**src/rtl/uart_frame_sequencer.sv**
```systemverilog
// Frame-level sequencer between uart_top and the coprocessor: collects chars into frames,
// issues them, relays results to the transmitter. Optional result timeout: SEQ_TIMEOUT_EN.
module uart_frame_sequencer #(
    parameter int DBITS             = 8,
    parameter int FRAME_BYTES       = 16,
    parameter int TX_HOLDOFF_CYCLES = 200_000,
    parameter int TIMEOUT_CYCLES    = 10_000_000
) (
    input  logic                         clk,
    input  logic                         rst,
    input  logic                         rx_char_received,
    input  logic [FRAME_BYTES*DBITS-1:0] rx_out,
    output logic [FRAME_BYTES*DBITS-1:0] cp_din,
    output logic                         cp_din_valid,
    input  logic [FRAME_BYTES*DBITS-1:0] cp_dout,
    input  logic                         cp_dout_valid,
    output logic [FRAME_BYTES*DBITS-1:0] tx_frame,
    output logic                         tx_trigger,
    input  logic                         status_clr,
    output logic [3:0]                   status,
    output logic [7:0]                   char_count,
    output logic [15:0]                  frame_count
);

    localparam int W      = FRAME_BYTES * DBITS;
    localparam int HOLD_W = $clog2(TX_HOLDOFF_CYCLES + 1);

    localparam logic [1:0] COLLECT = 2'd0;
    localparam logic [1:0] ISSUE   = 2'd1;
    localparam logic [1:0] WAIT    = 2'd2;
    localparam logic [1:0] HOLDOFF = 2'd3;

    if (TX_HOLDOFF_CYCLES < 1 || TIMEOUT_CYCLES < 1) begin : g_param_check
        $error("uart_frame_sequencer: TX_HOLDOFF_CYCLES and TIMEOUT_CYCLES must be >= 1");
    end

    logic [1:0]        state_r;
    logic [7:0]        char_count_r;
    logic [15:0]       frame_count_r;
    logic [HOLD_W-1:0] hold_cnt_r;
    logic [W-1:0]      cp_din_r;
    logic              cp_din_valid_r;
    logic [W-1:0]      tx_frame_r;
    logic              tx_trigger_r;
    logic              overrun_r;
    logic              spurious_r;
    logic              timeout_flag_s;
    logic              wait_expired_s;
    logic              overrun_set_s;
    logic              spurious_set_s;
    logic              accept_s;
    logic              timeout_set_s;

`ifdef SEQ_TIMEOUT_EN
    localparam int WAIT_W = $clog2(TIMEOUT_CYCLES + 1);

    logic [WAIT_W-1:0] wait_cnt_r;
    logic              timeout_r;

    // Counts consecutive WAIT cycles; restarts from zero on every entry into WAIT.
    always_ff @(posedge clk) begin
        if (rst) begin
            wait_cnt_r <= {WAIT_W{1'b0}};
        end else if (state_r == WAIT) begin
            wait_cnt_r <= wait_cnt_r + WAIT_W'(1);
        end else begin
            wait_cnt_r <= {WAIT_W{1'b0}};
        end
    end

    assign wait_expired_s = (state_r == WAIT) && (wait_cnt_r == WAIT_W'(TIMEOUT_CYCLES - 1));

    // Sticky timeout flag; a new set outranks a simultaneous clear.
    always_ff @(posedge clk) begin
        if (rst) begin
            timeout_r <= 1'b0;
        end else begin
            timeout_r <= timeout_set_s | (timeout_r & ~status_clr);
        end
    end

    assign timeout_flag_s = timeout_r;
`else
    assign wait_expired_s = 1'b0;
    assign timeout_flag_s = 1'b0;
`endif

    // Classifies this cycle's input events against the current state.
    always_comb begin
        overrun_set_s  = 1'b0;
        spurious_set_s = 1'b0;
        accept_s       = 1'b0;
        timeout_set_s  = 1'b0;
        case (state_r)
            COLLECT: begin
                spurious_set_s = cp_dout_valid;
            end
            ISSUE: begin
                overrun_set_s = rx_char_received;
                accept_s      = cp_dout_valid;
            end
            WAIT: begin
                overrun_set_s = rx_char_received;
                accept_s      = cp_dout_valid;
                timeout_set_s = wait_expired_s & ~cp_dout_valid;
            end
            HOLDOFF: begin
                overrun_set_s  = rx_char_received;
                spurious_set_s = cp_dout_valid;
            end
            default: begin
                overrun_set_s  = 1'b0;
                spurious_set_s = 1'b0;
            end
        endcase
    end

    // Frame FSM with its datapath registers.
    always_ff @(posedge clk) begin
        if (rst) begin
            state_r        <= COLLECT;
            char_count_r   <= 8'd0;
            frame_count_r  <= 16'd0;
            hold_cnt_r     <= {HOLD_W{1'b0}};
            cp_din_r       <= {W{1'b0}};
            cp_din_valid_r <= 1'b0;
            tx_frame_r     <= {W{1'b0}};
            tx_trigger_r   <= 1'b0;
        end else begin
            cp_din_valid_r <= 1'b0;
            tx_trigger_r   <= 1'b0;
            if (accept_s) begin
                tx_frame_r    <= cp_dout;
                tx_trigger_r  <= 1'b1;
                frame_count_r <= frame_count_r + 16'd1;
                hold_cnt_r    <= HOLD_W'(TX_HOLDOFF_CYCLES - 1);
            end
            case (state_r)
                COLLECT: begin
                    if (rx_char_received) begin
                        if (char_count_r == 8'(FRAME_BYTES - 1)) begin
                            char_count_r <= 8'd0;
                            state_r      <= ISSUE;
                        end else begin
                            char_count_r <= char_count_r + 8'd1;
                        end
                    end
                end
                ISSUE: begin
                    cp_din_r       <= rx_out;
                    cp_din_valid_r <= 1'b1;
                    state_r        <= accept_s ? HOLDOFF : WAIT;
                end
                WAIT: begin
                    if (accept_s) begin
                        state_r <= HOLDOFF;
                    end else if (timeout_set_s) begin
                        state_r <= COLLECT;
                    end else begin
                        state_r <= WAIT;
                    end
                end
                HOLDOFF: begin
                    if (hold_cnt_r == {HOLD_W{1'b0}}) begin
                        state_r <= COLLECT;
                    end else begin
                        hold_cnt_r <= hold_cnt_r - HOLD_W'(1);
                    end
                end
                default: begin
                    state_r <= COLLECT;
                end
            endcase
        end
    end

    // Sticky overrun and spurious-result flags; a new set outranks a simultaneous clear.
    always_ff @(posedge clk) begin
        if (rst) begin
            overrun_r  <= 1'b0;
            spurious_r <= 1'b0;
        end else begin
            overrun_r  <= overrun_set_s  | (overrun_r  & ~status_clr);
            spurious_r <= spurious_set_s | (spurious_r & ~status_clr);
        end
    end

    assign cp_din       = cp_din_r;
    assign cp_din_valid = cp_din_valid_r;
    assign tx_frame     = tx_frame_r;
    assign tx_trigger   = tx_trigger_r;
    assign char_count   = char_count_r;
    assign frame_count  = frame_count_r;
    assign status       = {(state_r != COLLECT), timeout_flag_s, spurious_r, overrun_r};

endmodule
```
**config.mk**
```make
export PLATFORM = ihp-sg13g2
export DESIGN_NAME = uart_frame_sequencer
export DESIGN_NICKNAME = d
export VERILOG_FILES = /design/src/rtl/uart_frame_sequencer.sv
export SDC_FILE = /design/constraint.sdc
export NUM_CORES = 1
export LEC_CHECK = 0
export BUFFER_PORTS_ARGS = -buffer_cell sg13g2_buf_2
export CAP_MARGIN = 10
export CORE_AREA = 22 22 276 203
export CTS_CLUSTER_SIZE = 6
export DETAILED_ROUTE_END_ITERATION = 7
export DIE_AREA = 0 0 298 225
export PLACE_DENSITY = 0.95
export SETUP_SLACK_MARGIN = 0.4
export SLEW_MARGIN = 5
export SYNTH_ARGS = -nofsm -noshare
export SYNTH_HDL_FRONTEND = slang
export SYNTH_SLANG_ARGS = --single-unit
```
**constraint.sdc**
```tcl
create_clock -name clk -period 1.8 [get_ports clk]
set_clock_uncertainty 0.05 [all_clocks]
set_input_delay 0.09 -clock clk [delete_from_list [all_inputs] [get_ports clk]]
set_output_delay 0.09 -clock clk [all_outputs]
set_load 0.01 [all_outputs]
```
==> metrics, run 1 <==
final period utilization=80.7%; CTS root buf=buf_8; port bufs=545; CTS max path bufs=3; total wire length=113000 um; initial core utilization=53.5%; Worst Setup End Kind=flip-flop; GR Util Metal3=23.5%; Worst R2R Setup Slack=0.35 ns; post-synthesis area per instance=17.4 um^2; Clk pwr share=42.6%; setup_tns=0 ns; Reg power frac=52.5%; global-route wire length before repair=148000 um; unrepaired setup endpoints after global routing=yes; Die Span Y=225 um; Area Growth Syn to Fin=61.0%; # Taps=0; drt wl/cell=43.0 um; fmax=688 MHz; largest net degree at the start of global routing=9; crit-path max FO=8; Comb power frac=4.9%; Yosys reg bits=304; critical path required time=1.93 ns; I/O pin cnt=547; Die W=298 um; global route hottest layer=Metal2; Pint=14.5 mW; total track usage=20.2%; cells after synthesis=1389; die area=67100 um^2; worst reg2reg endpoint=cp_din[32]$_SDFFE_PP0P_; CTS H-tree lvls=3; WHS Path Cells=2; Synthesis Warnings=1; Worst IR Drop VDD=23.0 mV; min Tclk post-route=1.45 ns; Clock Sinks=304; Slew @ Worst Pin=0.281 ns; max-slew violation count=0; Metal2 Use GR=52.1%; drt pass-1 iters=5; Reg clk slew, reported paths=0.03 ns; Rows=47; sequential cell area fraction in the yosys report=61.7%; CP Class=flip-flop to flip-flop; DRC=0; final cell count without fillers=2623; CTS tree=done; switching share of power=17.1%; Clock Latency Late Sink=0.34 ns; Inst Count DP=2279; vias=17700; Max-Slew Margin vs Limit=88.8%; Starting DRT DRC Count=2090; MaxCap Viol Count=0; max-fanout violation count=0; Worst EP arrival=1.58 ns; DRT antenna net count=0; Num CTS Buffers=60; pwr dens=449 nW/um^2; Core Region=45100 um^2; DP HPWL=58400 um; vias in the first global route=16200; min-delay src=cp_din[65]$_SDFFE_PP0P_; Psw=2.98 mW; RR Startpoint=state_r[0]$_SDFFE_PP0P_; Post-synth top flop=dfrbpq_1; initial antenna violation count=0; reg2reg path depth=8; Final Hold Vio Count=0; Final setup viols=0; static leakage=806 nW; Final Net Count=2880; Hold Path End=cp_din[65]$_SDFFE_PP0P_; post-placement setup slack=0.266 ns; vias per cell=6.75; status=completed; count of different cell masters after synthesis=37; final worst setup slack=0.347 ns; ANT cells=0; GPL Wtd Cong=0.645; GR Layer Usage Metal4=9.34%; layout cell share with drive strength beyond 1=27.6%; GRT Residual Overflow=0; worst hold path class=flip-flop to flip-flop; Synth Cell Area=24100 um^2; CP startpoint kind=flip-flop
## power groups by stage
stage / combinational (mW) / sequential (mW) / clock [mW]
floorplan: 0.124 / 9.24 / 0
global placement: 0.345 / 9.24 / 0
detailed placement: 0.356 / 9.24 / 0
CTS: 0.734 / 9.16 / 7.12
global route: 0.878 / 9.16 / 7.58
finish: 0.854 / 9.16 / 7.44
## through the flow
stage	hold WS [ns]	cell area, um^2	total power [mW]	util, %
2_1_floorplan	0.146	26300	9.36	-
3_3_place_gp	0.209	31400	9.58	69.5
3_5_place_dp	0.215	31400	9.59	69.5
4_1_cts	0.214	38500	17.0	85.3
5_1_grt	0.231	38900	17.6	86.1
6_report	0.251	38900	17.5	86.1
## placed cells by master (no fill, tap or decap), drive strengths merged, types with 4 or more instances in the layout
master,netlist,final
a21oi,270,270
mux2,4,4
xor2,17,17
o21ai,19,19
nor4,6,6
buf,113,782
and4,5,5
dlygate4sd3,0,261
nand2,531,531
nand4,4,4
nand3,15,15
and2,7,7
nor2,42,42
nor3,11,11
nand2b,4,4
tiehi,1,304
inv,8,9
xnor2,6,6
nor2b,6,6
dfrbpq,304,304
## kinds of logic after synthesis
group           synth area share [%]
compound gates                  11.2
xor+xnor                        1.38
buf+inv                         5.02
flops                           61.7
mux                            0.308
other cells                   0.0601
simple gates                    20.3
## how the worst max path moves through the flow
stage	startpoint	endpoint	slack, ns	depth (start not counted)
global placement	hold_cnt_r[0]$_SDFF_PP0_	hold_cnt_r[5]$_SDFF_PP0_	0.40	5
floorplan	frame_count[5]$_SDFFE_PP0P_	frame_count[15]$_SDFFE_PP0P_	0.54	7
detailed placement	state_r[1]$_SDFFE_PP0P_	tx_frame[38]$_SDFFE_PP0P_	0.27	9
CTS	state_r[1]$_SDFFE_PP0P_	tx_frame[46]$_SDFFE_PP0P_	0.39	9
finish	state_r[0]$_SDFFE_PP0P_	cp_din[32]$_SDFFE_PP0P_	0.35	8
global route	state_r[0]$_SDFFE_PP0P_	cp_din[32]$_SDFFE_PP0P_	0.31	8
## worst max-delay path: stages (launching register included)
cell	delay [ns]
dfrbpq_2	0.22
buf_2	0.12
nor2b_1	0.11
buf_4	0.15
buf_8	0.11
buf_4	0.12
buf_4	0.13
nand2_1	0.10
a21oi_1	0.18
## routing by layer
layer / up-vias / routed length, um
Metal5: - / 893
Metal4: 119 / 25000
Metal2: 8365 / 50200
Metal1: 6929 / -
Metal3: 2287 / 36700
## what timing repair did
action | in CTS | in global routing
hold buffers | 261 | 0
pin swaps | 4 | 10
setup endpoints to repair | 145 | 263
resized for setup | 14 | 80
setup buffers | 6 | 11
endpoints found under the hold margin | 262 | 0
## cell usage after synthesis (2+ instances only)
| cell | number | area, um^2 |
|---|---|---|
| nand4_1 | 4 | 43.5 |
| a21o_1 | 2 | 25.4 |
| buf_8 | 14 | 330 |
| or3_1 | 2 | 25.4 |
| nor2b_1 | 6 | 54.4 |
| buf_1 | 71 | 515 |
| buf_4 | 6 | 87.1 |
| a22oi_1 | 3 | 32.5 |
| xnor2_1 | 6 | 87.1 |
| buf_2 | 21 | 191 |
| nand3_1 | 15 | 136 |
| dfrbpq_1 | 304 | 14900 |
| and2_1 | 7 | 63.5 |
| inv_1 | 8 | 43.5 |
| xor2_1 | 17 | 247 |
| mux2_1 | 3 | 54.4 |
| a21oi_1 | 269 | 2440 |
| o21ai_1 | 19 | 172 |
| nor2_1 | 41 | 298 |
| nor4_1 | 2 | 21.8 |
| nor4_2 | 4 | 87.1 |
| nand2b_1 | 4 | 36.3 |
| nand2_1 | 531 | 3850 |
| nor3_1 | 10 | 90.7 |
| nand3b_1 | 3 | 38.1 |
| a221oi_1 | 2 | 29.0 |
| and4_1 | 5 | 72.6 |
## area by class of cell
| type | count | area, um^2 |
|---|---|---|
| clock buffers | 65 | 2750 |
| clock inverters | 1 | 7.26 |
| repair buffers | 978 | 10800 |
| tie cells | 305 | 2210 |
| fillers | 1244 | 6250 |
| inverters | 8 | 43.5 |
| flip-flops and latches | 304 | 14900 |
| multi-input cells | 962 | 8160 |
## sequential cells by signal (all words and copies together), names as in the netlist
signal,count
hold_cnt_r,18
tx_trigger,1
frame_count,16
char_count,8
overrun_r,1
cp_din,128
state_r,2
spurious_r,1
tx_frame,128
cp_din_valid,1
(Power assumes the default switching activity.)
==> run 2, diff against run 1 <==
--- a/config.mk
+++ b/config.mk
@@ -5,13 +5,14 @@
 export SDC_FILE = /design/constraint.sdc
 export NUM_CORES = 1
 export LEC_CHECK = 0
+export ABC_AREA = 1
 export BUFFER_PORTS_ARGS = -buffer_cell sg13g2_buf_2
 export CAP_MARGIN = 10
-export CORE_AREA = 22 22 276 203
+export CORE_AREA = 22 22 284 209
 export CTS_CLUSTER_SIZE = 6
 export DETAILED_ROUTE_END_ITERATION = 7
-export DIE_AREA = 0 0 298 225
-export PLACE_DENSITY = 0.95
+export DIE_AREA = 0 0 306 231
+export PLACE_DENSITY = 0.91
 export SETUP_SLACK_MARGIN = 0.4
 export SLEW_MARGIN = 5
 export SYNTH_ARGS = -nofsm -noshare
==> constraint.sdc (replaced) <==
create_clock -name clk -period 1.5 [get_ports clk]
set_clock_uncertainty 0.05 [all_clocks]
set_input_delay 0.075 -clock clk [delete_from_list [all_inputs] [get_ports clk]]
set_output_delay 0.075 -clock clk [all_outputs]
set_load 0.01 [all_outputs]
==> metrics, run 2 <==
fillers=712 (was 1244); final worst setup slack=-0.507 ns (was 0.347 ns); CP Class=flip-flop to flip-flop (unchanged); Core Region=48500 um^2 (was 45100 um^2); cells after synthesis=1405 (was 1389); WHS=0.0864 ns (was 0.251 ns); RR Startpoint=hold_cnt_r[1]$_SDFF_PP0_ (was state_r[0]$_SDFFE_PP0P_); Psw=3.99 mW (was 2.98 mW); initial antenna violation count=0 (unchanged); failing checks=negative setup slack; DP HPWL=56700 um (was 58400 um); fmax=498 MHz (was 688 MHz); final period utilization=134% (was 80.7%); global route hottest layer=Metal2 (unchanged); port bufs=545 (unchanged); vias=20200 (was 17700); Post-synth top flop=dfrbpq_1 (unchanged); WHS Path Cells=3 (was 2); Final setup viols=41 (was 0); MaxCap Viol Count=0 (unchanged); Worst IR Drop VDD=12.4 mV (was 23.0 mV); DRT antenna net count=0 (unchanged); Max-Slew Margin vs Limit=89.6% (was 88.8%); Synth Cell Area=23700 um^2 (was 24100 um^2); post-synthesis area per instance=16.9 um^2 (was 17.4 um^2); setup_tns=-10.42 ns (was 0 ns); # Taps=0 (unchanged); total track usage=19.9% (was 20.2%); total wire length=140000 um (was 113000 um); min Tclk post-route=2.01 ns (was 1.45 ns); Rows=49 (was 47); CP startpoint kind=flip-flop (unchanged); status=finished with violations (was completed); Final Total Pwr=21.4 mW (was 17.5 mW); GR Layer Usage Metal4=6.85% (was 9.34%); CTS root buf=buf_8 (unchanged); Final Hold Vio Count=0 (unchanged); Worst Setup End Kind=flip-flop (unchanged); Synthesis Warnings=1 (unchanged); max-slew violation count=0 (unchanged); top post-synthesis cells by area=dfrbpq_1 63%, a21oi_1 11%, o21ai_1 10% (was dfrbpq_1 62%, nand2_1 16%, a21oi_1 10%); Clock Sinks=304 (unchanged); Reg power frac=51.3% (was 52.5%); vias in the first global route=16900 (was 16200); Pint=17.4 mW (was 14.5 mW); DRC=0 (unchanged); count of different cell masters after synthesis=24 (was 37); GPL Wtd Cong=0.636 (was 0.645); final cell count without fillers=2870 (was 2623); Worst EP arrival=2.16 ns (was 1.58 ns); Clk pwr share=42.8% (was 42.6%); Num CTS Buffers=60 (unchanged); reg2reg path depth=12 (was 8); largest net degree at the start of global routing=9 (unchanged); cell with the most instances after synthesis=dfrbpq_1 (was nand2_1); post-placement setup slack=-0.107 ns (was 0.266 ns); Final Util=94.0% (was 86.1%); Metal2 Use GR=48.7% (was 52.1%); unrepaired setup endpoints after global routing=yes (unchanged); Worst R2R Setup Slack=-0.51 ns (was 0.35 ns); switching share of power=18.6% (was 17.1%); max-fanout violation count=0 (unchanged); sequential cell area fraction in the yosys report=62.8% (was 61.7%); CTS tree=done (unchanged); worst hold path class=input port to flip-flop (was flip-flop to flip-flop); die area=70700 um^2 (was 67100 um^2); Synth top cells by count=304 x dfrbpq_1, 289 x inv_1, 280 x a21oi_1, 270 x o21ai_1, 98 x buf_1 (was 531 x nand2_1, 304 x dfrbpq_1, 269 x a21oi_1, 71 x buf_1, 41 x nor2_1); Comb power frac=5.9% (was 4.9%); Inst Count DP=2345 (was 2279); Yosys top cell area share=62.8% (was 61.7%); CTS max path bufs=3 (unchanged); vias per cell=7.05 (was 6.75); Yosys reg bits=304 (unchanged); drt pass-1 iters=8 (was 5); Die W=306 um (was 298 um); initial core utilization=48.9% (was 53.5%); worst reg2reg endpoint=hold_cnt_r[17]$_SDFF_PP0_ (was cp_din[32]$_SDFFE_PP0P_); Reg clk slew, reported paths=0.03 ns (about the same); Clock Latency Late Sink=0.35 ns (was 0.34 ns); Slew @ Worst Pin=0.260 ns (was 0.281 ns); Die Span Y=231 um (was 225 um); global-route wire length before repair=155000 um (was 148000 um); Final Net Count=3124 (was 2880); GR Util Metal3=26.3% (was 23.5%); min-delay src=rst (was cp_din[65]$_SDFFE_PP0P_); most frequent cells in the layout=577 x buf_2, 304 x tiehi, 297 x dfrbpq_1, 282 x inv_1, 270 x o21ai_1 (was 584 x buf_2, 519 x nand2_1, 304 x tiehi, 298 x dfrbpq_1, 261 x dlygate4sd3_1); CTS H-tree lvls=3 (unchanged); ANT cells=0 (unchanged); GRT Residual Overflow=0 (unchanged); Post-Layout Inst Area=45500 um^2 (was 38900 um^2); drt wl/cell=48.7 um (was 43.0 um); layout cell share with drive strength beyond 1=33.8% (was 27.6%); most common cell after layout, fill and taps aside=buf_2 (unchanged); Starting DRT DRC Count=3059 (was 2090); crit-path max FO=8 (unchanged); I/O pin cnt=547 (unchanged); Area Growth Syn to Fin=92.2% (was 61.0%); Placed Area=31700 um^2 (was 31400 um^2); pwr dens=471 nW/um^2 (was 449 nW/um^2); Hold Path End=frame_count[12]$_SDFFE_PP0P_ (was cp_din[65]$_SDFFE_PP0P_); critical path required time=1.66 ns (was 1.93 ns); Synth area leader=dfrbpq_1 (unchanged); static leakage=853 nW (was 806 nW)
[run 2: cell count changes after synthesis, moves of 4 or more]
cell     previous run  this run
nand2_1           531        40
inv_1               8       289
o21ai_1            19       270
buf_1              71        98
buf_2              21         0
nor3_1             10        29
buf_8              14         1
nor3_2              1        14
xor2_1             17         4
a21oi_1           269       280
nor2_1             41        33
and4_1              5         0
buf_4               6         1
nor4_2              4         0
[run 2: critical path: stages, from the launching register on]
cell and delay [ns]:
dfrbpq_1 0.21, nor2_2 0.10, nand3_1 0.20, nor3_2 0.15, nand3_1 0.19, nor3_2 0.13, nand3_1 0.17, nor3_2 0.14
nand3_1 0.18, buf_4 0.15, nand2_2 0.05, a21oi_1 0.04, nor2b_1 0.10
[run 2: final cells by class]
class                      instances  area, um^2  area share, %
inverter                         289        1600           3.52
clock inverter                     1        7.26         0.0159
timing repair buffer            1193       16800           36.9
sequential                       304       14900           32.7
tie                              305        2210           4.86
multi-input combinational        710        7250           15.9
clock buffer                      68        2770           6.09
[run 2: cell families after synthesis]
family / after synthesis / share of synthesized area [%]
AO/OA/AOI/OAI: 551 / 21.1
XOR/XNOR: 8 / 0.490
other: 2 / 0.0612
flip-flops: 304 / 62.8
buffers and inverters: 389 / 9.80
AND/OR/NAND/NOR: 151 / 5.71
[run 2: worst max-delay path by stage]
stage / from / cells after the start / slack, ns / endpoint
2_1_floorplan: hold_cnt_r[0]$_SDFF_PP0_ / 12 / -0.16 / hold_cnt_r[0]$_SDFF_PP0_
3_3_place_gp: hold_cnt_r[0]$_SDFF_PP0_ / 12 / -0.01 / hold_cnt_r[17]$_SDFF_PP0_
3_5_place_dp: hold_cnt_r[0]$_SDFF_PP0_ / 12 / -0.11 / hold_cnt_r[17]$_SDFF_PP0_
4_1_cts: hold_cnt_r[0]$_SDFF_PP0_ / 12 / -0.05 / hold_cnt_r[17]$_SDFF_PP0_
5_1_grt: hold_cnt_r[1]$_SDFF_PP0_ / 12 / -0.56 / hold_cnt_r[17]$_SDFF_PP0_
6_report: hold_cnt_r[1]$_SDFF_PP0_ / 12 / -0.51 / hold_cnt_r[17]$_SDFF_PP0_
[run 2: metal layers]
layer | vias up | wire [um]
Metal1 | 7414 | -
Metal2 | 9546 | 56000
Metal3 | 3002 | 50700
Metal4 | 267 | 30300
Metal5 | - | 2620
[run 2: timing repair]
| item | in CTS | in global routing |
|---|---|---|
| endpoints found under the hold margin | 260 | 0 |
| hold buffers | 260 | 0 |
| resized for setup | 260 | 333 |
| pin swaps | 60 | 136 |
| setup endpoints to repair | 252 | 300 |
| gates cloned | 0 | 0 |
| setup buffers | 64 | 132 |
[run 2: power by group through the flow]
stage               Sequential, mW  Clock, mW  Combinational, mW
global route                  11.0       9.28               1.29
floorplan                     11.1          0              0.215
global placement              11.1          0              0.507
detailed placement            11.1          0              0.529
finish                        11.0       9.17               1.27
CTS                           11.0       8.59              0.993
